$ cat config.mk
export PLATFORM = asap7
export DESIGN_NAME = mesh_term_src_flat
export DESIGN_NICKNAME = d
export VERILOG_FILES = /design/src/rtl/mesh_term_src_if.sv /design/src/rtl/mesh_term_src.sv /design/src/flat_wrapper.sv
export SDC_FILE = /design/constraint.sdc
export NUM_CORES = 1
export LEC_CHECK = 0
export ABC_CLOCK_PERIOD_IN_PS = 1110
export BUFFER_PORTS_ARGS = -buffer_cell BUFx2_ASAP7_75t_R
export CAP_MARGIN = 20
export CELL_PAD_IN_SITES_DETAIL_PLACEMENT = 1
export CELL_PAD_IN_SITES_GLOBAL_PLACEMENT = 1
export CORE_MARGIN = 1.2
export CORE_UTILIZATION = 52
export CORNER = WC
export CTS_CLUSTER_DIAMETER = 20
export DETAILED_ROUTE_END_ITERATION = 16
export PLACE_DENSITY = 0.95
export SKIP_LAST_GASP = 1
export SLEW_MARGIN = 10
export SYNTH_ARGS = -nofsm -noshare
export SYNTH_HDL_FRONTEND = slang
export SYNTH_SLANG_ARGS = --single-unit
$ cat constraint.sdc
# times in ps, capacitances in fF
create_clock -name clk -period 1110 [get_ports clk]
set_input_delay 55.5 -clock clk [delete_from_list [all_inputs] [get_ports clk]]
set_output_delay 55.5 -clock clk [all_outputs]
set_load 3 [all_outputs]
$ cat src/rtl/mesh_term_src_if.sv
// Host-write and mesh-ingress signal bundle for one mesh_term_src terminal.
interface mesh_term_src_if #(
  parameter int pckg_sz = 40
) ();
  logic                 push;
  logic [3:0]           dest_row;
  logic [3:0]           dest_col;
  logic                 mode;
  logic [pckg_sz-17:0]  payload;
  logic                 full;
  logic [pckg_sz-1:0]   data_out_i_in;
  logic                 pndng_i_in;
  logic                 popin;

  modport master (
    output push, dest_row, dest_col, mode, payload, popin,
    input  full, data_out_i_in, pndng_i_in
  );

  modport slave (
    input  push, dest_row, dest_col, mode, payload, popin,
    output full, data_out_i_in, pndng_i_in
  );
endinterface

$ cat src/rtl/mesh_term_src.sv
// Terminal ingress: packs host pushes into mesh packets, FWFT FIFO toward the mesh, watchdog.
// Optional broadcast destination (4'hF/4'hF) and bcast_cnt port via `MESH_TERM_SRC_BCAST_EN.
module mesh_term_src #(
  parameter int pckg_sz     = 40,
  parameter int fifo_depth  = 4,
  parameter int ROWS        = 4,
  parameter int COLUMS      = 4,
  parameter int STALL_LIMIT = 50
) (
  input  logic              clk,
  input  logic              reset,
  mesh_term_src_if.slave    bus,
  output logic              overflow,
  output logic              bad_dest,
  output logic              stall,
  output logic [15:0]       sent_cnt
`ifdef MESH_TERM_SRC_BCAST_EN
  ,
  output logic [15:0]       bcast_cnt
`endif
);

  localparam int AW = $clog2(fifo_depth);
  localparam int WW = $clog2(STALL_LIMIT + 1);
  localparam logic [AW:0]   DEPTH   = (AW+1)'(fifo_depth);
  localparam logic [WW-1:0] WD_MAX  = WW'(STALL_LIMIT);
  localparam logic [3:0]    ROW_MAX = 4'(ROWS + 1);
  localparam logic [3:0]    COL_MAX = 4'(COLUMS + 1);

  logic [pckg_sz-1:0] mem [fifo_depth];
  logic [AW-1:0]      wr_ptr, rd_ptr, rd_ptr_inc;
  logic [AW:0]        count, count_n;
  logic [WW-1:0]      wd_cnt;
  logic               legal, is_bcast, pop, acc, mode_eff;
  logic [pckg_sz-1:0] pkt, head_n;
  logic               unused_pay_msb;

  assign unused_pay_msb = bus.payload[pckg_sz-17];
  assign rd_ptr_inc     = rd_ptr + AW'(1);

  always_comb begin
    is_bcast = 1'b0;
`ifdef MESH_TERM_SRC_BCAST_EN
    is_bcast = (bus.dest_row == 4'hF) && (bus.dest_col == 4'hF);
`endif
    legal    = is_bcast ||
               ((bus.dest_row <= ROW_MAX) && (bus.dest_col <= COL_MAX) &&
                !((bus.dest_row == 4'h0) && (bus.dest_col == 4'h0)));
    mode_eff = bus.mode && !is_bcast;
    pkt      = {8'h00, bus.dest_row, bus.dest_col, mode_eff, bus.payload[pckg_sz-18:0]};
    pop      = bus.popin && bus.pndng_i_in;
    acc      = bus.push && legal && (!bus.full || pop);
    count_n  = count + (AW+1)'(acc) - (AW+1)'(pop);
    // Registered FWFT head: choose what sits at the head after this edge.
    head_n   = bus.data_out_i_in;
    if (pop) begin
      if (count > (AW+1)'(1))
        head_n = mem[rd_ptr_inc];
      else if (acc)
        head_n = pkt;
    end else if ((count == '0) && acc) begin
      head_n = pkt;
    end
  end

  always_ff @(posedge clk) begin
    if (acc)
      mem[wr_ptr] <= pkt;
  end

  always_ff @(posedge clk or negedge reset) begin
    if (!reset) begin
      wr_ptr            <= '0;
      rd_ptr            <= '0;
      count             <= '0;
      bus.full          <= 1'b0;
      bus.pndng_i_in    <= 1'b0;
      bus.data_out_i_in <= '0;
      overflow          <= 1'b0;
      bad_dest          <= 1'b0;
      stall             <= 1'b0;
      sent_cnt          <= '0;
      wd_cnt            <= '0;
`ifdef MESH_TERM_SRC_BCAST_EN
      bcast_cnt         <= '0;
`endif
    end else begin
      if (acc)
        wr_ptr <= wr_ptr + AW'(1);
      if (pop)
        rd_ptr <= rd_ptr_inc;
      count             <= count_n;
      bus.full          <= (count_n == DEPTH);
      bus.pndng_i_in    <= (count_n != '0);
      bus.data_out_i_in <= head_n;
      if (bus.push && !legal)
        bad_dest <= 1'b1;
      if (bus.push && legal && bus.full && !pop)
        overflow <= 1'b1;
      if (pop)
        sent_cnt <= sent_cnt + 16'd1;
      // Watchdog saturates at the limit; stall latches on the edge it gets there.
      if (bus.pndng_i_in && !bus.popin) begin
        if (wd_cnt != WD_MAX)
          wd_cnt <= wd_cnt + WW'(1);
        if (wd_cnt >= WD_MAX - WW'(1))
          stall <= 1'b1;
      end else begin
        wd_cnt <= '0;
      end
`ifdef MESH_TERM_SRC_BCAST_EN
      if (acc && is_bcast)
        bcast_cnt <= bcast_cnt + 16'd1;
`endif
    end
  end

endmodule

$ cat src/flat_wrapper.sv
// flat-port wrapper written by rule: the top's interface ports become plain ports
module mesh_term_src_flat 
#(
  parameter int pckg_sz     = 40,
  parameter int fifo_depth  = 4,
  parameter int ROWS        = 4,
  parameter int COLUMS      = 4,
  parameter int STALL_LIMIT = 50
)
  (clk, reset, overflow, bad_dest, stall, sent_cnt, bus_push, bus_dest_row, bus_dest_col, bus_mode, bus_payload, bus_popin, bus_full, bus_data_out_i_in, bus_pndng_i_in);
  mesh_term_src_if #(.pckg_sz(pckg_sz)) bus_i ();
  input  logic clk;
  input  logic reset;
  output logic overflow;
  output logic bad_dest;
  output logic stall;
  output logic [15:0] sent_cnt;
  input wire logic [$bits(bus_i.push)-1:0] bus_push;
  input wire logic [$bits(bus_i.dest_row)-1:0] bus_dest_row;
  input wire logic [$bits(bus_i.dest_col)-1:0] bus_dest_col;
  input wire logic [$bits(bus_i.mode)-1:0] bus_mode;
  input wire logic [$bits(bus_i.payload)-1:0] bus_payload;
  input wire logic [$bits(bus_i.popin)-1:0] bus_popin;
  output wire logic [$bits(bus_i.full)-1:0] bus_full;
  output wire logic [$bits(bus_i.data_out_i_in)-1:0] bus_data_out_i_in;
  output wire logic [$bits(bus_i.pndng_i_in)-1:0] bus_pndng_i_in;
  assign bus_i.push = bus_push;
  assign bus_i.dest_row = bus_dest_row;
  assign bus_i.dest_col = bus_dest_col;
  assign bus_i.mode = bus_mode;
  assign bus_i.payload = bus_payload;
  assign bus_i.popin = bus_popin;
  assign bus_full = bus_i.full;
  assign bus_data_out_i_in = bus_i.data_out_i_in;
  assign bus_pndng_i_in = bus_i.pndng_i_in;
  mesh_term_src #(.pckg_sz(pckg_sz), .fifo_depth(fifo_depth), .ROWS(ROWS), .COLUMS(COLUMS), .STALL_LIMIT(STALL_LIMIT)) u_core (.clk(clk), .reset(reset), .bus(bus_i), .overflow(overflow), .bad_dest(bad_dest), .stall(stall), .sent_cnt(sent_cnt));
endmodule
==> out/qor.yml, run 1 <==
logic_synthesis:
  syn_area_um2: 127
  ys_warn_count: 1
  synth.top_cell.area_share_pct: 29.5
  synth.avg_cell_area_um2: 0.142
  ys.flop_type: "DFFHQNx1"
  synth_common_cells: "AO21x1 (168), NOR2x1 (131), DFFHQNx1 (128)"
  ys_types: 36
  ys_seq_area_share_pct: 49.2
  yosysTopAreaCell: "DFFHQNx1"
  synth_seq_cells: 194
  synthArstFlopShare_pct: 34.0
  synth_area_leaders: "DFFHQNx1 (29%), DFFASRHQNx1 (20%), AO21x1 (12%), NOR2x1 (9.0%), BUFx2 (3.6%)"
  syn_inst: 893
  yosysMostFrequentCell: "AO21x1"
setup_path:
  start_kind: "flip-flop"
  critPathMaxFanout: 34
  crit_slowest_cell: "BUFx2"
  cpPeakStageDelay_ps: 165
  crit_buf_inv: 2
  cpMostUsedCell: "AO21x1"
  worstSetupPathType: "flip-flop to flip-flop"
  cp-end-kind: "flip-flop"
  cp_data_required_time_ps: 1226
  arrival_ps: 803
  crit_chain: "INVx2 > AO21x1 > AND5x2 > BUFx2 > NOR2x1 > AO21x1"
  critPathTopFamily: "simple AND/OR/NAND/NOR gates"
routing:
  wirelength_mm: 2.92
  wl_m3_mm: 1.61
  drcViolationCount: 0
  wl_m4_um: 254
  ant_nets: 0
  wl_m2_um: 991
  drt_pass1_iterations: 4
  vias_per_cell: 7.27
  num_vias: 8801
  drt-initial-drc-count: 201
  wire_per_inst_um: 2.41
timing:
  finalCritPeriodShare_pct: 61.9
  maxSlewViolCount: 0
  timing.final.hold_violations: 0
  maxSlewHeadroom_pct: 20.4
  clock.fmax_mhz: 1460
  worst_pin_slew_ps: 255
  rsz0062_at_grt: "false"
  setup_viol: 0
  finClkSkew_ps: 8.57
  period_minus_slack_ps: 687
  fin_tns_setup_ps: 0
final_layout:
  final_layout_size_suffix_gt1_share_pct: 31.2
  finalNetCount: 1122
  n_antenna_cell: 0
  area_delta_synth_final_pct: 15.2
  nFillCells: 1665
  final_area_um2: 146
floorplanning:
  ios: 98
  initial_core_util_pct: 52.9
  die_w_um: 18.0
  die_h_um: 18.0
  rows: 57
  dieArea_um2: 324
  core-area_um2: 239
place:
  portBuffers: 88
  dp_hpwl_mm: 1.67
  placed_area_um2: 136
  gp_congestion: 0.529
run:
  drv_cap: 0
clocking:
  cts-buffers-inserted: 17
  clockRootBuffer: "BUFx4"
  cts.sinks: 194
  cts-resized-gates: 0
  cts_tree: "done"
  clock_path_buffers: 2
  clkTransAtPathRegs_ps: 25
  clock_latency_ps: 127
  htree_levels: 4
  cts_setup_buffers: 0
power:
  ir_drop_mv: 1.78
  power.density_nw_per_um2: 5830
  power.leakage_uw: 1.43
global_routing:
  grt_max_degree: 63
  grt_pass1_vias: 8678
  grt_pass1_wl_mm: 4.51
  track_usage_pct: 10.9
  grt_overflow: 0
status:
  status: "finished, final reports clean"
hold_path:
  hold_path_class: "input port to flip-flop"
[stage by stage]
step           util, %  worst slack (ps)  instances  total power [uW]  hold slack [ps]
3_5_place_dp      56.7               409       1112               710             79.6
3_3_place_gp      56.7               419       1112               701             75.5
4_1_cts           60.8               441       1205               845             1.07
2_1_floorplan        -               588        965               653             27.3
5_1_grt           61.0               410       1210               876             1.25
6_report          61.0               423       1210               850             5.94
[placed cells by master (no fill, tap or decap), types with 16 or more instances in the layout]
cell and n:
AO21x1 166, BUFx2 166, NOR2x1 131, DFFHQNx1 128, DFFASRHQNx1 66, TIEHIx1 66
INVx1 63, NAND2x1 43, OAI21x1 36, OA21x2 30, OR3x1 23, OA211x2 21
AND2x2 21, XNOR2x2 20, BUFx10 17, OA22x2 16
[layer usage]
layer	part of all wire (%)	up-vias	track usage, %
M3	55	509	25.0
M5	2.4	0	2.41
M1	-	3297	-
M4	8.7	74	2.25
M7	0	-	0
M6	0	0	0
M2	34	4921	23.1
[cell families after synthesis]
logic type                 Yosys count  share of synthesized area, %
DFF                                194                          49.2
xor gates and xnor gates            24                          3.06
buffers and inverters              132                          6.24
AOI/OAI and AO/OA                  288                          23.4
adders and majority gates            1                         0.161
and+or+nand+nor                    252                          17.9
other                                2                        0.0690
[layout make-up]
type | instances | area [um^2] | area share [%]
clock inverter | 7 | 0.510 | 0.350
tie | 74 | 3.24 | 2.22
timing repair buffer | 168 | 12.3 | 8.46
tap | 114 | 3.32 | 2.28
sequential | 194 | 62.3 | 42.7
multi-input combinational | 565 | 56.4 | 38.6
clock buffer | 24 | 4.99 | 3.42
inverter | 64 | 2.83 | 1.94
[registers in the layout, summed over array words and instances, names as in the netlist, 2 cells and up]
signal and cells:
u_core.mem 128, u_core.bus.data_out_i_in 32, u_core.sent_cnt 16, u_core.wd_cnt 6
u_core.count 3, u_core.rd_ptr 2, u_core.wr_ptr 2
[final timing paths]
check	slack, ps	end	depth (start not counted)	startpoint
min in group asynchronous	29	u_core.bus.data_out_i_in[16]$_DFFE_PN0P_	3	reset
worst max-delay path	423	u_core.mem[3][20]$_DFFE_PP_	6	u_core.bus.pndng_i_in$_DFF_PN0_
worst max register to register	423	u_core.mem[3][20]$_DFFE_PP_	6	u_core.bus.pndng_i_in$_DFF_PN0_
worst min-delay path	6	u_core.mem[1][30]$_DFFE_PP_	3	bus_dest_row[2]
max in group asynchronous	1020	u_core.bad_dest$_DFFE_PN0P_	3	reset
worst min register to register	79	u_core.mem[1][26]$_DFFE_PP_	1	u_core.mem[1][26]$_DFFE_PP_
[tightest hold or removal path: stages]
cell,delay (ps)
BUFx2,23
BUFx2,38
AO21x1,36
[power by group]
group | internal, uW | total, uW | switching (uW)
Clock | 75.4 | 134 | 58.4
Sequential | 298 | 355 | 56.4
Combinational | 191 | 362 | 170
Total | 564 | 850 | 285
[repair_timing]
| action | in CTS | in global routing |
|---|---|---|
| hold buffers | 62 | 5 |
| setup endpoints to repair | 0 | 0 |
| hold endpoints to repair | 179 | 11 |
Note: power is estimated with default switching activity, not from simulation.
==> run 2, diff against run 1 <==
- ABC_CLOCK_PERIOD_IN_PS: 1110 -> 695
- CORE_UTILIZATION: 52 -> 48
- PLACE_DENSITY: 0.95 -> 0.92
- clock period: 1110 -> 695 ps (I/O delays scaled with it)
==> run 2 against run 1 <==
Effect of this change: sequential cell count is the same; clock power grew 67%; critical path depth shrank 1; worst setup slack lost 300 ps; largest power group unchanged.
==> out/qor.yml, run 2 (synthesis gave the netlist of run 1 again) <==
status:
  status: "finished, final reports clean"  # unchanged
global_routing:
  track_usage_pct: 10.3  # was 10.9%
  grt_pass1_wl_mm: 4.61  # was 4.51 mm
  grt_overflow: 0  # unchanged
  grt_pass1_vias: 8973  # was 8678
  grt_max_degree: 63  # unchanged
final_layout:
  top_regs: "u_core.mem x128, u_core.bus.data_out_i_in x32, u_core.sent_cnt x16"  # unchanged
  area_delta_synth_final_pct: 19.3  # was 15.2%
  mostFrequentLayoutCells: "BUFx2 (205), AO21x1 (166), NOR2x1 (131), DFFHQNx1 (128)"  # was AO21x1 (166), BUFx2 (166), NOR2x1 (131), DFFHQNx1 (128)
  final_area_um2: 151  # was 146 um^2
  final_common_cell: "BUFx2"
  n_antenna_cell: 0  # unchanged
  finalNetCount: 1169  # was 1122
  largest_reg_flops: 128  # unchanged
  multiInputGateArea_um2: 56.4  # unchanged
  ff_latch_area_um2: 62.3  # unchanged
  nFillCells: 1784  # was 1665
  final_layout_size_suffix_gt1_share_pct: 34.2  # was 31.2%
  top_register: "u_core.mem"  # unchanged
timing:
  finalCritPeriodShare_pct: 82.5  # was 61.9%
  worst_pin_slew_ps: 248  # was 255 ps
  period_minus_slack_ps: 574  # was 687 ps
  maxSlewHeadroom_pct: 22.5  # was 20.4%
  finClkSkew_ps: 9.55  # was 8.57 ps
  setup_viol: 0  # unchanged
  rsz0062_at_grt: "false"  # unchanged
  clock.fmax_mhz: 1740  # was 1460 MHz
  maxSlewViolCount: 0  # unchanged
  fin_tns_setup_ps: 0  # unchanged
  timing.hold.ws_ps: 0.102  # was 5.94 ps
  timing.final.hold_violations: 0  # unchanged
power:
  clock_power_share_pct: 16.2  # was 15.7%
  p_int_uw: 905  # was 564 uW
  combPwrFrac_pct: 42.8  # was 42.5%
  power.density_nw_per_um2: 9150  # was 5830 nW/um^2
  power.leakage_uw: 1.49  # was 1.43 uW
  p_sw_uw: 476  # was 285 uW
  switching_share_pct: 34.4  # was 33.5%
  ir_drop_mv: 3.41  # was 1.78 mV
  seq_power_share_pct: 41.0  # was 41.7%
setup_path:
  cp_num_cells: 5  # was 6
  cpPeakStageDelay_ps: 129  # was 165 ps
  ff2ff_path_depth: 5  # was 6
  critPathTopFamily: "compound AO/OA/AOI/OAI gates"  # was simple AND/OR/NAND/NOR gates
  cp_data_required_time_ps: 788  # was 1226 ps
  crit_buf_inv: 2  # unchanged
  critPathMaxFanout: 31  # was 34
  start_kind: "flip-flop"  # unchanged
  reg2reg_slack_ps: 121  # was 423 ps
  crit_chain: "INVx2 > AO21x2 > NAND2x1 > BUFx3 > OAI21x1"  # was INVx2 > AO21x1 > AND5x2 > BUFx2 > NOR2x1 > AO21x1
  cp-end-kind: "flip-flop"  # unchanged
  arrival_ps: 666  # was 803 ps
  crit_slowest_cell: "DFFASRHQNx1"  # was BUFx2
  worstSetupPathType: "flip-flop to flip-flop"  # unchanged
routing:
  wirelength_mm: 2.97  # was 2.92 mm
  drt_pass1_iterations: 4  # unchanged
  num_vias: 9116  # was 8801
  drt-initial-drc-count: 235  # was 201
  vias_per_cell: 7.22  # was 7.27
  ant_nets: 0  # unchanged
  drcViolationCount: 0  # unchanged
  wire_per_inst_um: 2.35  # was 2.41 um
run:
  drv_cap: 0  # unchanged
clocking:
  clock_path_buffers: 2  # unchanged
  clockRootBuffer: "BUFx4"  # unchanged
  clock_latency_ps: 130  # was 127 ps
  cts-buffers-inserted: 17  # unchanged
  cts.sinks: 194  # unchanged
  htree_levels: 4  # unchanged
  clkTransAtPathRegs_ps: 30  # was 25 ps
  cts_tree: "done"  # unchanged
hold_path:
  hold_path_class: "input port to async pin"  # was input port to flip-flop
floorplanning:
  ios: 98  # unchanged
  die_w_um: 18.6  # was 18.0 um
  rows: 59  # was 57
  dieArea_um2: 348  # was 324 um^2
  die_h_um: 18.6  # was 18.0 um
  initial_core_util_pct: 49.1  # was 52.9%
  core-area_um2: 258  # was 239 um^2
place:
  gp_congestion: 0.535  # was 0.529
  portBuffers: 88  # unchanged
  dp_hpwl_mm: 1.65  # was 1.67 mm
  placed_area_um2: 136  # about the same
[run 2: changes by cell type in the layout (fill, tap and decap cells not counted), sizes merged]
cell / previous run / this run
BUF: 192 / 234
CKINVDC: 0 / 6
[run 2: layer usage]
metal	global-route usage [%]	wire length (um)	vias to the layer above
M1	-	-	3393
M2	22.0	1030	5080
M3	23.1	1580	558
M4	2.24	278	85
M5	2.70	86	0
M6	0	0	0
M7	0	0	-
[run 2: stage by stage]
step / utilization [%] / power [uW] / worst slack (ps) / std cells
detailed placement: 52.8 / 1130 / 141 / 1121
floorplan: - / 1040 / 173 / 965
global placement: 52.8 / 1120 / 152 / 1121
global route: 58.6 / 1430 / 109 / 1262
CTS: 58.4 / 1370 / 133 / 1254
finish: 58.6 / 1380 / 121 / 1262
[run 2: worst register-to-register path: stages, from the launching register on]
cell         delay [ps]
DFFASRHQNx1         129
INVx2                43
AO21x2              121
NAND2x1             116
BUFx3                89
OAI21x1              39
[run 2: worst paths after layout]
check                                           startpoint                                  endpoint
setup / recovery           u_core.bus.pndng_i_in$_DFF_PN0_   u_core.bus.data_out_i_in[6]$_DFFE_PN0P_
hold / removal                                       reset            u_core.sent_cnt[5]$_DFFE_PN0P_
setup reg to reg           u_core.bus.pndng_i_in$_DFF_PN0_   u_core.bus.data_out_i_in[6]$_DFFE_PN0P_
hold reg to reg                u_core.mem[1][26]$_DFFE_PP_               u_core.mem[1][26]$_DFFE_PP_
max in group asynchronous                            reset  u_core.bus.data_out_i_in[27]$_DFFE_PN0P_
min in group clk                                 bus_popin              u_core.wd_cnt[0]$_DFFE_PN0P_
[run 2: layout make-up]
| class | count | area share [%] |
|---|---|---|
| Sequential cell | 194 | 41.2 |
| Tap cell | 118 | 2.28 |
| Timing Repair Buffer | 215 | 10.5 |
| Tie cell | 74 | 2.14 |
| Inverter | 64 | 1.87 |
| Clock inverter | 13 | 1.83 |
| Multi-Input combinational cell | 565 | 37.3 |
| Clock buffer | 19 | 2.81 |
[run 2: power groups by stage]
| stage | registers, uW | logic [uW] | clock network, uW |
|---|---|---|---|
| 6_report | 568 | 591 | 224 |
| 5_1_grt | 575 | 618 | 232 |
| 4_1_cts | 566 | 585 | 224 |
| 3_5_place_dp | 572 | 560 | 0 |
| 3_3_place_gp | 569 | 552 | 0 |
| 2_1_floorplan | 559 | 483 | 0 |
[run 2: what timing repair did]
action / in CTS / in global routing
endpoints found under the setup margin: 0 / 0
setup buffers: 0 / 0
gates resized for setup: 0 / 0
hold buffers: 101 / 8
hold endpoints to repair: 195 / 17
